### config.mk
export PLATFORM = ihp-sg13g2
export DESIGN_NAME = huffman_dec_flat
export DESIGN_NICKNAME = d
export VERILOG_FILES = /design/src/rtl/huffman_dec_if.sv /design/src/rtl/huffman_dec.sv /design/src/flat_wrapper.sv
export SDC_FILE = /design/constraint.sdc
export NUM_CORES = 1
export LEC_CHECK = 0
export ABC_CLOCK_PERIOD_IN_PS = 2600
export BUFFER_PORTS_ARGS = -buffer_cell sg13g2_buf_2
export CORE_MARGIN = 20
export CORE_UTILIZATION = 29
export DETAILED_ROUTE_END_ITERATION = 12
export HOLD_SLACK_MARGIN = 0.06
export MAX_ROUTING_LAYER = Metal4
export PLACE_DENSITY = 0.52
export SYNTH_ARGS = -nofsm -noshare
export SYNTH_HDL_FRONTEND = slang
export SYNTH_SLANG_ARGS = --single-unit
### constraint.sdc
create_clock -name clk -period 2.6 [get_ports clk]
set_input_delay 0.65 -clock clk [delete_from_list [all_inputs] [get_ports clk]]
set_output_delay 0.65 -clock clk [all_outputs]
set_load 0.1 [all_outputs]
### src/rtl/huffman_dec_if.sv
// rtl/huffman_dec_if.sv - Packed-word input and decoded-codeword output bundle for huffman_dec
interface huffman_dec_if #(
   parameter int W = 8,
   parameter int C = 4
);
   logic [W-1:0] d_in;
   logic         en_in;
   logic         rdy_in;
   logic [W-1:0] d_out;
   logic [C-1:0] w_out;
   logic [3:0]   sym_out;
   logic         en_out;

   modport master (
      output d_in, en_in,
      input  rdy_in, d_out, w_out, sym_out, en_out
   );

   modport slave (
      input  d_in, en_in,
      output rdy_in, d_out, w_out, sym_out, en_out
   );
endinterface

### src/rtl/huffman_dec.sv
// rtl/huffman_dec.sv - Prefix-code decoder for the packed Huffman word stream (one codeword per cycle)
// Defining HUFF_DEC_STATS_EN adds a saturating decoded-symbol counter on sym_cnt.
module huffman_dec #(
   parameter int W   = 8,
   parameter int C   = 4,
   parameter int BUF = 16
) (
   input  logic         clk,
   input  logic         rst,
   huffman_dec_if.slave io,
   input  logic         flush,
   output logic         err_out,
   output logic [15:0]  sym_cnt
);
   localparam int CW = $clog2(BUF + 1);

   logic [BUF-1:0] buf_q, buf_d, shifted;
   logic [CW-1:0]  cnt_q, cnt_d, cnt_after, ones, wlen, cons;
   logic [W-1:0]   head, code;
   logic           complete, illegal, accept, lsb, strobe;

   assign io.rdy_in = (cnt_q <= CW'(BUF - W));
   assign accept    = io.en_in && io.rdy_in && !flush;
   assign head      = buf_q[BUF-1 -: W];

   // Bits past cnt are always zero, so the ones count never runs into stale data.
   always_comb begin
      logic stop;
      ones = '0;
      stop = 1'b0;
      lsb  = 1'b0;
      for (int i = 0; i < W; i++) begin
         if (!stop) begin
            if (head[W-1-i]) ones = ones + CW'(1);
            else             stop = 1'b1;
         end
      end
      for (int i = 0; i < W - 1; i++) begin
         if (ones == CW'(i)) lsb = head[W-2-i];
      end
   end

   assign wlen      = ones + CW'(2);
   assign complete  = (ones <= CW'(W - 2)) && (cnt_q >= wlen);
   assign illegal   = (cnt_q >= CW'(W)) && (ones == CW'(W));
   assign cons      = complete ? wlen : (illegal ? CW'(W) : '0);
   assign shifted   = buf_q << cons;
   assign cnt_after = cnt_q - cons;
   assign code      = head & ~({W{1'b1}} >> wlen);
   assign strobe    = complete && !flush;

   // New word lands directly behind whatever survives this cycle's consume.
   always_comb begin
      buf_d = shifted;
      cnt_d = cnt_after;
      if (flush) begin
         buf_d = '0;
         cnt_d = '0;
      end else if (accept) begin
         buf_d = shifted | ({io.d_in, {(BUF-W){1'b0}}} >> cnt_after);
         cnt_d = cnt_after + CW'(W);
      end
   end

   always_ff @(posedge clk or negedge rst) begin
      if (!rst) begin
         buf_q      <= '0;
         cnt_q      <= '0;
         io.d_out   <= '0;
         io.w_out   <= '0;
         io.sym_out <= '0;
         io.en_out  <= 1'b0;
         err_out    <= 1'b0;
      end else begin
         buf_q     <= buf_d;
         cnt_q     <= cnt_d;
         io.en_out <= strobe;
         if (strobe) begin
            io.d_out   <= code;
            io.w_out   <= wlen[C-1:0];
            io.sym_out <= {ones[2:0], lsb};
         end
         if (illegal && !flush) err_out <= 1'b1;
      end
   end

`ifdef HUFF_DEC_STATS_EN
   logic [15:0] sym_cnt_q;

   always_ff @(posedge clk or negedge rst) begin
      if (!rst) begin
         sym_cnt_q <= '0;
      end else if (strobe && sym_cnt_q != 16'hFFFF) begin
         sym_cnt_q <= sym_cnt_q + 16'd1;
      end
   end

   assign sym_cnt = sym_cnt_q;
`else
   assign sym_cnt = 16'h0000;
`endif
endmodule

### src/flat_wrapper.sv
// flat-port wrapper written by rule: the top's interface ports become plain ports
module huffman_dec_flat 
#(
   parameter int W   = 8,
   parameter int C   = 4,
   parameter int BUF = 16
)
  (clk, rst, flush, err_out, sym_cnt, io_d_in, io_en_in, io_rdy_in, io_d_out, io_w_out, io_sym_out, io_en_out);
  huffman_dec_if #(.W(W), .C(C)) io_i ();
  input  logic clk;
  input  logic rst;
  input  logic flush;
  output logic err_out;
  output logic [15:0] sym_cnt;
  input wire logic [$bits(io_i.d_in)-1:0] io_d_in;
  input wire logic [$bits(io_i.en_in)-1:0] io_en_in;
  output wire logic [$bits(io_i.rdy_in)-1:0] io_rdy_in;
  output wire logic [$bits(io_i.d_out)-1:0] io_d_out;
  output wire logic [$bits(io_i.w_out)-1:0] io_w_out;
  output wire logic [$bits(io_i.sym_out)-1:0] io_sym_out;
  output wire logic [$bits(io_i.en_out)-1:0] io_en_out;
  assign io_i.d_in = io_d_in;
  assign io_i.en_in = io_en_in;
  assign io_rdy_in = io_i.rdy_in;
  assign io_d_out = io_i.d_out;
  assign io_w_out = io_i.w_out;
  assign io_sym_out = io_i.sym_out;
  assign io_en_out = io_i.en_out;
  huffman_dec #(.W(W), .C(C), .BUF(BUF)) u_core (.clk(clk), .rst(rst), .io(io_i), .flush(flush), .err_out(err_out), .sym_cnt(sym_cnt));
endmodule
==> impl_metrics.ini, run 1 <==
[layout]
layout-drive-gt1-share_pct = 9.684
nets = 518
diodes = 0
syn_to_final_growth_pct = 6.290

[yosys]
synth_seq_cells = 38
synth_top_flop_cell = dfrbpq_1
yosysWarnings = 1
synth_area_sq_um = 6173
yosys.area_share.simple_pct = 25.16
synth_cell_types = 34
synth_xor_area_share_pct = 0.7055
synth_mux_area_share_pct = 8.995
synth_compound_area_share_pct = 22.86
synthCells = 453
postSynthAreaPerCell_sq_um = 13.63
synth_comb_area_leader = simple AND/OR/NAND/NOR gates
ys_seq_area_share_pct = 30.16

[worst_setup_path]
r2r-end = u_core.buf_q[8]$_DFF_PN0_
worst_r2r_path_depth = 11
worst-endpoint-required_ns = 2.63
crit_path_start_kind = register
path_class = reg -> reg
worstSetupEndpoint = u_core.buf_q[8]$_DFF_PN0_
cp-startpoint = u_core.buf_q[12]$_DFF_PN0_
timing.rr.start = u_core.buf_q[12]$_DFF_PN0_
r2r_slack_ns = 0.17
end_kind = register
critPathMaxFanout = 8
cp.arrival_ns = 2.46

[pwr]
clockPowerShare_pct = 10.9
power_switching_share_pct = 44.40
irDropWorstVdd_mv = 14.81
p_leak_nw = 877.1
seq_power_share_pct = 29.3
p_int_mw = 2.138
comb_power_share_pct = 59.7
p_sw_mw = 1.709
powerDensity_nw_per_um2 = 586.5

[placed_design]
place_hpwl_microns = 13120
port_buffers = 30
gp_congestion = 0.6382
dp_slack_ns = 0.2542

[global_route]
grt_start_max_net_pins = 9
grt_pass1_vias = 3528
antenna_found_initial = 0
overflow = 0
grt_pass1_wl_microns = 23900
track_usage_pct = 8.622

[routing]
postRouteAntennaNets = 0
drt_iter0_markers = 258
wl_metal4_microns = 810
dr.pass1.iters = 5
wl_metal3_microns = 7561
drcViolationCount = 0
wirelength_microns = 16010
vias_per_cell = 6.998
metal2_length_microns = 7635
vias = 3541
wire_per_inst_microns = 31.63

[sta]
setup-violations-final = 0
final_hold_viol_count = 0
tightestPinTransition_ns = 0.3715
grt_setup_unrepaired = no
fin_setup_tns_ns = 0
slew_headroom_pct = 85.19
max_freq_mhz = 411.5
fin_skew_ns = 0.004344
slew_violations = 0
fin_crit_sh_pct = 93.46
min_period_ns = 2.430
fin_ws_ns = 0.1700
drv_fanout = 0

[clock_tree]
holdBufCountCts = 0
clockRootBuffer = buf_8
post-cts-setup-buffers = 0
cts_resized = 0
clkSlewWorstSetupHoldPaths_ns = 0.03
cts-buffers-inserted = 9
htree_levels = 3
clk_latency_ns = 0.17
cts_tree = done
cts_buffer_depth = 2
clock_sinks = 38

[floorplanning]
core-area_sq_um = 20340
placementRows = 37
die_w_microns = 185.9
die-area_sq_um = 34560
ios = 47
start_util_pct = 30.35
fp.dieH_microns = 185.9
nWellTaps = 0

[job]
drv_cap = 0

[run_status]
status = completed

[worst_hold_path]
hold_path_class = reg -> reg
[worst min-delay path by stage]
| stage | startpoint | endpoint | slack, ns | depth (start not counted) |
|---|---|---|---|---|
| after floorplan | u_core.buf_q[13]$_DFF_PN0_ | u_core.io.d_out[5]$_DFFE_PN0P_ | 0.36 | 3 |
| after global placement | u_core.io.d_out[6]$_DFFE_PN0P_ | u_core.io.d_out[6]$_DFFE_PN0P_ | 0.27 | 2 |
| after detailed placement | u_core.io.d_out[7]$_DFFE_PN0P_ | u_core.io.d_out[7]$_DFFE_PN0P_ | 0.28 | 2 |
| after CTS | u_core.io.d_out[7]$_DFFE_PN0P_ | u_core.io.d_out[7]$_DFFE_PN0P_ | 0.28 | 2 |
| after global routing | u_core.io.d_out[3]$_DFFE_PN0P_ | u_core.io.d_out[3]$_DFFE_PN0P_ | 0.30 | 2 |
| final | u_core.io.d_out[3]$_DFFE_PN0P_ | u_core.io.d_out[3]$_DFFE_PN0P_ | 0.28 | 2 |
[area by class of cell]
type                    instances  area, sq um
flip-flops and latches         38         1862
fillers                      1404        13780
clock inverters                 2        10.89
repair buffers                 85        676.8
clock buffers                   9        212.3
inverters                      22        119.8
tie cells                      16        116.1
multi-input cells             334         3563
[through the flow]
stage	area, sq um	hold slack (ns)	utilization [%]	power [mW]	instances
2_1_floorplan	6281	0.3570	-	2.925	468
3_3_place_gp	6338	0.2727	31.16	3.403	495
3_5_place_dp	6338	0.2765	31.16	3.397	495
4_1_cts	6561	0.2843	32.25	3.835	506
5_1_grt	6561	0.2965	32.25	4.073	506
6_report	6561	0.2800	32.25	3.848	506
[registers in the layout (all words and copies together), names as in the netlist]
name,flops
u_core.io.d_out,8
u_core.buf_q,16
u_core.cnt_q,5
u_core.io.sym_out,4
u_core.io.w_out,3
u_core.err_out,1
u_core.io.en_out,1
[power groups by stage]
stage	combinational [mW]	clock, mW	sequential [mW]
detailed placement	2.26	0	1.14
global placement	2.27	0	1.14
finish	2.30	0.421	1.13
CTS	2.27	0.435	1.13
floorplan	1.72	0	1.21
global route	2.47	0.459	1.14
[cell usage after synthesis, types with 14 or more instances]
cell	instances	area share [%]
a21o_1	14	2.9
a21oi_1	38	5.6
a221oi_1	19	4.5
a22oi_1	14	2.5
buf_1	37	4.4
dfrbpq_1	38	30
inv_1	22	1.9
mux2_1	18	5.3
nand2_1	42	4.9
nand3_1	27	4.0
nor2_1	31	3.6
o21ai_1	46	6.8
[layer usage]
layer | global-route usage, % | vias up | part of all wire (%)
Metal4 | 0.2357 | 0 | 5.1
Metal3 | 10.26 | 148 | 47
Metal2 | 14.90 | 1670 | 48
Metal1 | - | 1723 | -
Metal5 | - | - | 0
[worst max-delay path: stages, from the launching register on]
cell and delay [ns]:
dfrbpq_1 0.22, buf_1 0.20, nand2_1 0.16, o21ai_1 0.27, a221oi_1 0.12, or4_1 0.22, a221oi_1 0.32, o21ai_1 0.20
buf_1 0.13, a21oi_2 0.18, a22oi_1 0.13, a21oi_1 0.14
[kinds of logic (layout without fill, tap and decap cells)]
group | Yosys count | in the layout
simple gates | 173 | 173
compound gates | 134 | 134
buf+inv | 80 | 118
flops | 38 | 38
mux | 24 | 24
xor+xnor | 3 | 3
other cells | 1 | 16
[cells in the final DEF (no fill, tap or decap)]
cell,instances
buf_1,52
o21ai_1,46
nand2_1,42
a21oi_1,38
dfrbpq_1,38
buf_2,33
nor2_1,31
nand3_1,27
inv_1,24
a221oi_1,19
mux2_1,18
tielo,16
a21o_1,14
a22oi_1,14
and2_1,13
nor3_1,10
buf_8,9
and3_1,8
or2_1,7
nand2b_1,7
mux4_1,6
and4_1,5
nor2b_1,5
nand4_1,4
nand3b_1,4
or4_1,4
xnor2_1,3
a21oi_2,3
nand2_2,2
nor4_1,2
nor2_2,1
nor3_2,1
No activity file was read; power rests on OpenSTA's default activity.
==> run 2, diff against run 1 <==
--- a/config.mk
+++ b/config.mk
@@ -7,12 +7,13 @@
 export LEC_CHECK = 0
 export ABC_CLOCK_PERIOD_IN_PS = 2600
 export BUFFER_PORTS_ARGS = -buffer_cell sg13g2_buf_2
+export CAP_MARGIN = 25
 export CORE_MARGIN = 20
-export CORE_UTILIZATION = 29
+export CORE_UTILIZATION = 37
 export DETAILED_ROUTE_END_ITERATION = 12
 export HOLD_SLACK_MARGIN = 0.06
 export MAX_ROUTING_LAYER = Metal4
-export PLACE_DENSITY = 0.52
+export PLACE_DENSITY = 0.62
 export SYNTH_ARGS = -nofsm -noshare
 export SYNTH_HDL_FRONTEND = slang
 export SYNTH_SLANG_ARGS = --single-unit
==> impl_metrics.ini, run 2 (synthesized netlist as in run 1, its figures left out) <==
[run_status]
status = completed

[worst_setup_path]
worst-endpoint-required_ns = 2.68
cpMostUsedCell = buf_1
path_cells = buf_1 > and2_1 > a221oi_1 > buf_1 > nand3_1 > nor2_1 > buf_2 > buf_1 > mux4_1 > a21o_1 > o21ai_1 > a21oi_1
cp.arrival_ns = 2.53
cp_slowest_cell = a221oi_1
critPathMaxFanout = 8
end_kind = register
slowest_delay_ns = 0.32
path_class = reg -> reg
crit_path_start_kind = register

[global_route]
overflow = 0
grt_pass1_wl_microns = 23630
antenna_found_initial = 0
grt_start_max_net_pins = 9
track_usage_pct = 10.11
grt_pass1_vias = 3515

[pwr]
powerDensity_nw_per_um2 = 572.7
p_leak_nw = 616.3
irDropWorstVdd_mv = 5.206

[routing]
vias_per_cell = 7.235
vias = 3596
wire_per_inst_microns = 31.06
dr.pass1.iters = 5
wirelength_microns = 15440
drt_iter0_markers = 222
postRouteAntennaNets = 0
drcViolationCount = 0

[clock_tree]
post-cts-setup-buffers = 0
clkSlewWorstSetupHoldPaths_ns = 0.05
holdBufCountCts = 0
clock_sinks = 38
htree_levels = 3
cts_resized = 0
clockRootBuffer = buf_4
cts_tree = done
cts-buffers-inserted = 9
cts_buffer_depth = 2
clk_latency_ns = 0.24

[layout]
mostFrequentLayoutCell = o21ai_1
layout-drive-gt1-share_pct = 10.46
regMostFlops = u_core.buf_q
largest_register_ffs = 16
final_area_sq_um = 6430
nets = 509
top_regs = u_core.buf_q (16), u_core.io.d_out (8), u_core.cnt_q (5)
fillCellCount = 1069
syn_to_final_growth_pct = 4.174
fin_util_pct = 40.07
diodes = 0
layout_common_cells = 46 x o21ai_1, 42 x nand2_1, 40 x buf_1, 38 x a21oi_1, 38 x dfrbpq_1

[sta]
fin_crit_sh_pct = 94.03
setup-violations-final = 0
slew_headroom_pct = 85.75
min_period_ns = 2.445
max_freq_mhz = 409.0
tightestPinTransition_ns = 0.3574
final_hold_viol_count = 0
fin_skew_ns = 0.01647
grt_setup_unrepaired = no
fin_setup_tns_ns = 0
slew_violations = 0
drv_fanout = 0

[placed_design]
place_hpwl_microns = 12470
gp_congestion = 0.6634
port_buffers = 30
dpl_cell_area_sq_um = 6274

[floorplanning]
nWellTaps = 0
placementRows = 33
fp.dieH_microns = 169.2
ios = 47
die_w_microns = 169.2
die-area_sq_um = 28620
core-area_sq_um = 16050
start_util_pct = 38.47

[worst_hold_path]
hold_path_class = reg -> reg

[job]
drv_cap = 0
==> run 2: cell types whose count changed in the layout (fill, tap and decap cells not counted) <==
cell   delta
buf_4    +11
buf_1    -12
buf_8     -9
buf_2     +1
==> run 2: path summary, 6_finish.rpt <==
| check | start | endpoint | slack [ns] | depth (start not counted) |
|---|---|---|---|---|
| min in group asynchronous | rst | u_core.io.sym_out[1]$_DFFE_PN0P_ | 0.63 | 1 |
| setup reg to reg | u_core.buf_q[14]$_DFF_PN0_ | u_core.buf_q[13]$_DFF_PN0_ | 0.16 | 12 |
| hold / removal | u_core.err_out$_DFFE_PN0P_ | u_core.err_out$_DFFE_PN0P_ | 0.28 | 1 |
| hold reg to reg | u_core.err_out$_DFFE_PN0P_ | u_core.err_out$_DFFE_PN0P_ | 0.28 | 1 |
| setup / recovery | u_core.buf_q[14]$_DFF_PN0_ | u_core.buf_q[13]$_DFF_PN0_ | 0.16 | 12 |
| max in group asynchronous | rst | u_core.cnt_q[4]$_DFF_PN0_ | 1.38 | 3 |
==> run 2: cell type report <==
cell class	instances	area [sq um]	area share [%]
multi-input combinational	334	3563	55.42
sequential	38	1862	28.95
timing repair buffer	76	627.8	9.763
clock buffer	9	130.6	2.032
inverter	22	119.8	1.862
tie	16	116.1	1.806
clock inverter	2	10.89	0.1693
==> run 2: worst max-delay path: cells and delay by family, from the launching register on <==
kind            cells  cell delay [ns]
mux                 1             0.14
buf+inv             4             0.69
flops               1             0.24
compound gates      4             0.63
simple gates        3             0.57
==> run 2: per-layer routing <==
| metal | wire length (microns) | GRT usage [%] | vias to the layer above |
|---|---|---|---|
| Metal5 | 0 | - | - |
| Metal4 | 1099 | 0.1281 | 0 |
| Metal3 | 7367 | 12.26 | 183 |
| Metal2 | 6968 | 17.27 | 1712 |
| Metal1 | - | - | 1701 |
==> run 2: power by group <==
group	internal [mW]	switching, mW
registers	1.02	0.125
logic	0.866	1.40
clock network	0.129	0.144
==> run 2: per-stage QoR <==
step / cells / hold slack, ns / power, mW / setup WS, ns
after floorplan: 468 / 0.3570 / 2.925 / 0.6099
after global placement: 485 / 0.2718 / 3.338 / 0.2280
after detailed placement: 485 / 0.2746 / 3.354 / 0.1651
after CTS: 496 / 0.2878 / 3.631 / 0.1377
after global routing: 497 / 0.2950 / 3.884 / 0.03281
final: 497 / 0.2844 / 3.682 / 0.1552
==> run 3, diff against run 2 <==
--- a/config.mk
+++ b/config.mk
@@ -9,11 +9,11 @@
 export BUFFER_PORTS_ARGS = -buffer_cell sg13g2_buf_2
 export CAP_MARGIN = 25
 export CORE_MARGIN = 20
-export CORE_UTILIZATION = 37
+export CORE_UTILIZATION = 45
 export DETAILED_ROUTE_END_ITERATION = 12
 export HOLD_SLACK_MARGIN = 0.06
 export MAX_ROUTING_LAYER = Metal4
-export PLACE_DENSITY = 0.62
+export PLACE_DENSITY = 0.71
 export SYNTH_ARGS = -nofsm -noshare
 export SYNTH_HDL_FRONTEND = slang
 export SYNTH_SLANG_ARGS = --single-unit
==> impl_metrics.ini, run 3 (synthesized netlist as in run 1, its figures left out) <==
[sta]
max_freq_mhz = 410.3
fin_setup_tns_ns = 0
fin_crit_sh_pct = 93.73
slew_violations = 0
final_hold_viol_count = 0
tightestPinTransition_ns = 0.3954
slew_headroom_pct = 84.23
setup-violations-final = 0
grt_setup_unrepaired = no
drv_fanout = 0
fin_skew_ns = 0.01281
min_period_ns = 2.437

[floorplanning]
fp.dieH_microns = 157.1
nWellTaps = 0
placementRows = 30
start_util_pct = 46.67
core-area_sq_um = 13230
die-area_sq_um = 24690
ios = 47
die_w_microns = 157.1

[worst_setup_path]
cp-startpoint = u_core.buf_q[14]$_DFF_PN0_
timing.rr.start = u_core.buf_q[14]$_DFF_PN0_
end_kind = register
r2r-end = u_core.buf_q[10]$_DFF_PN0_
worst_r2r_path_depth = 12
worstSetupEndpoint = u_core.buf_q[10]$_DFF_PN0_
critPathMaxFanout = 7
r2r_slack_ns = 0.16
slowest_delay_ns = 0.27
path_cells = buf_2 > and2_1 > a221oi_1 > buf_1 > buf_1 > nand3_1 > a22oi_1 > o21ai_1 > mux2_1 > mux2_1 > mux2_1 > a21o_1
worst-endpoint-required_ns = 2.72
cp.arrival_ns = 2.56
cpMostUsedCell = mux2_1
path_class = reg -> reg
crit_path_start_kind = register
cp_slowest_cell = o21ai_1

[layout]
nets = 508
syn_to_final_growth_pct = 3.880
top_regs = u_core.buf_q (16), u_core.io.d_out (8), u_core.cnt_q (5)
mostFrequentLayoutCell = o21ai_1
fin_util_pct = 48.48
final_area_sq_um = 6412
regMostFlops = u_core.buf_q
layout-drive-gt1-share_pct = 9.879
layout_common_cells = 46 x o21ai_1, 42 x nand2_1, 42 x buf_1, 38 x a21oi_1, 38 x dfrbpq_1
largest_register_ffs = 16
diodes = 0

[pwr]
irDropWorstVdd_mv = 5.052
power_switching_share_pct = 44.93
p_leak_nw = 450.5
comb_power_share_pct = 61.0
p_sw_mw = 1.624
p_int_mw = 1.990
powerDensity_nw_per_um2 = 563.7
seq_power_share_pct = 31.5
clockPowerShare_pct = 7.5

[clock_tree]
cts-buffers-inserted = 9
clk_latency_ns = 0.24
clockRootBuffer = buf_4
cts_buffer_depth = 2
htree_levels = 3
cts_resized = 0
post-cts-setup-buffers = 0
clkSlewWorstSetupHoldPaths_ns = 0.04
clock_sinks = 38
holdBufCountCts = 0
cts_tree = done

[global_route]
grt_pass1_wl_microns = 22680
grt_start_max_net_pins = 9
antenna_found_initial = 0
overflow = 0
grt_pass1_vias = 3467
track_usage_pct = 11.38

[placed_design]
port_buffers = 30
place_hpwl_microns = 11850
dpl_cell_area_sq_um = 6271
gp_congestion = 0.6760

[routing]
wirelength_microns = 14620
drcViolationCount = 0
drt_iter0_markers = 331
wire_per_inst_microns = 29.47
vias_per_cell = 7.294
dr.pass1.iters = 5
postRouteAntennaNets = 0
vias = 3618

[worst_hold_path]
hold_path_class = reg -> reg
holdCritStartpoint = u_core.io.d_out[1]$_DFFE_PN0P_

[run_status]
status = completed

[job]
drv_cap = 0
## run 3: cell types whose count changed in the layout (fill, tap and decap cells not counted), sizes merged
cell  before  now
buf       85   84
## run 3: final cells by class
type,count,area (sq um)
clock buffer,9,130.6
clock inverter,2,10.89
timing repair buffer,75,609.6
fill,803,6815
inverter,22,119.8
multi-input combinational,334,3563
tie,16,116.1
sequential,38,1862
## run 3: through the flow
step / hold WS [ns] / setup slack, ns / cells / power [mW]
after detailed placement: 0.2760 / 0.2637 / 485 / 3.310
after floorplan: 0.3570 / 0.6099 / 468 / 2.925
after CTS: 0.2870 / 0.2456 / 496 / 3.582
final: 0.2826 / 0.1629 / 496 / 3.615
after global placement: 0.2699 / 0.2726 / 485 / 3.291
after global routing: 0.3061 / 0.01184 / 496 / 3.820
## run 3: routing by layer
| metal | GRT usage (%) | up-vias | wire (microns) |
|---|---|---|---|
| Metal1 | - | 1702 | - |
| Metal2 | 20.51 | 1718 | 6671 |
| Metal3 | 13.02 | 198 | 6827 |
| Metal4 | 0.1128 | 0 | 1119 |
| Metal5 | - | - | 0 |
## run 3: how the worst min path moves through the flow
stage,end,cells after the start,slack [ns]
after floorplan,u_core.io.d_out[5]$_DFFE_PN0P_,3,0.36
after global placement,u_core.io.sym_out[2]$_DFFE_PN0P_,2,0.27
after detailed placement,u_core.io.d_out[1]$_DFFE_PN0P_,2,0.28
after CTS,u_core.io.d_out[1]$_DFFE_PN0P_,2,0.29
after global routing,u_core.io.d_out[1]$_DFFE_PN0P_,2,0.31
final,u_core.io.d_out[1]$_DFFE_PN0P_,2,0.28
## run 3: power by group through the flow
stage / sequential [mW] / clock [mW] / combinational, mW
final: 1.14 / 0.270 / 2.21
after global routing: 1.15 / 0.299 / 2.37
after CTS: 1.13 / 0.274 / 2.17
after detailed placement: 1.14 / 0 / 2.17
after global placement: 1.14 / 0 / 2.15
after floorplan: 1.21 / 0 / 1.72
## run 3: critical path: cells and delay by family, from the launching register on
kind / cells / cell delay (ns)
AOI/OAI and AO/OA: 4 / 0.81
muxes: 3 / 0.49
buffers and inverters: 3 / 0.46
and+or+nand+nor: 2 / 0.33
DFF: 1 / 0.24
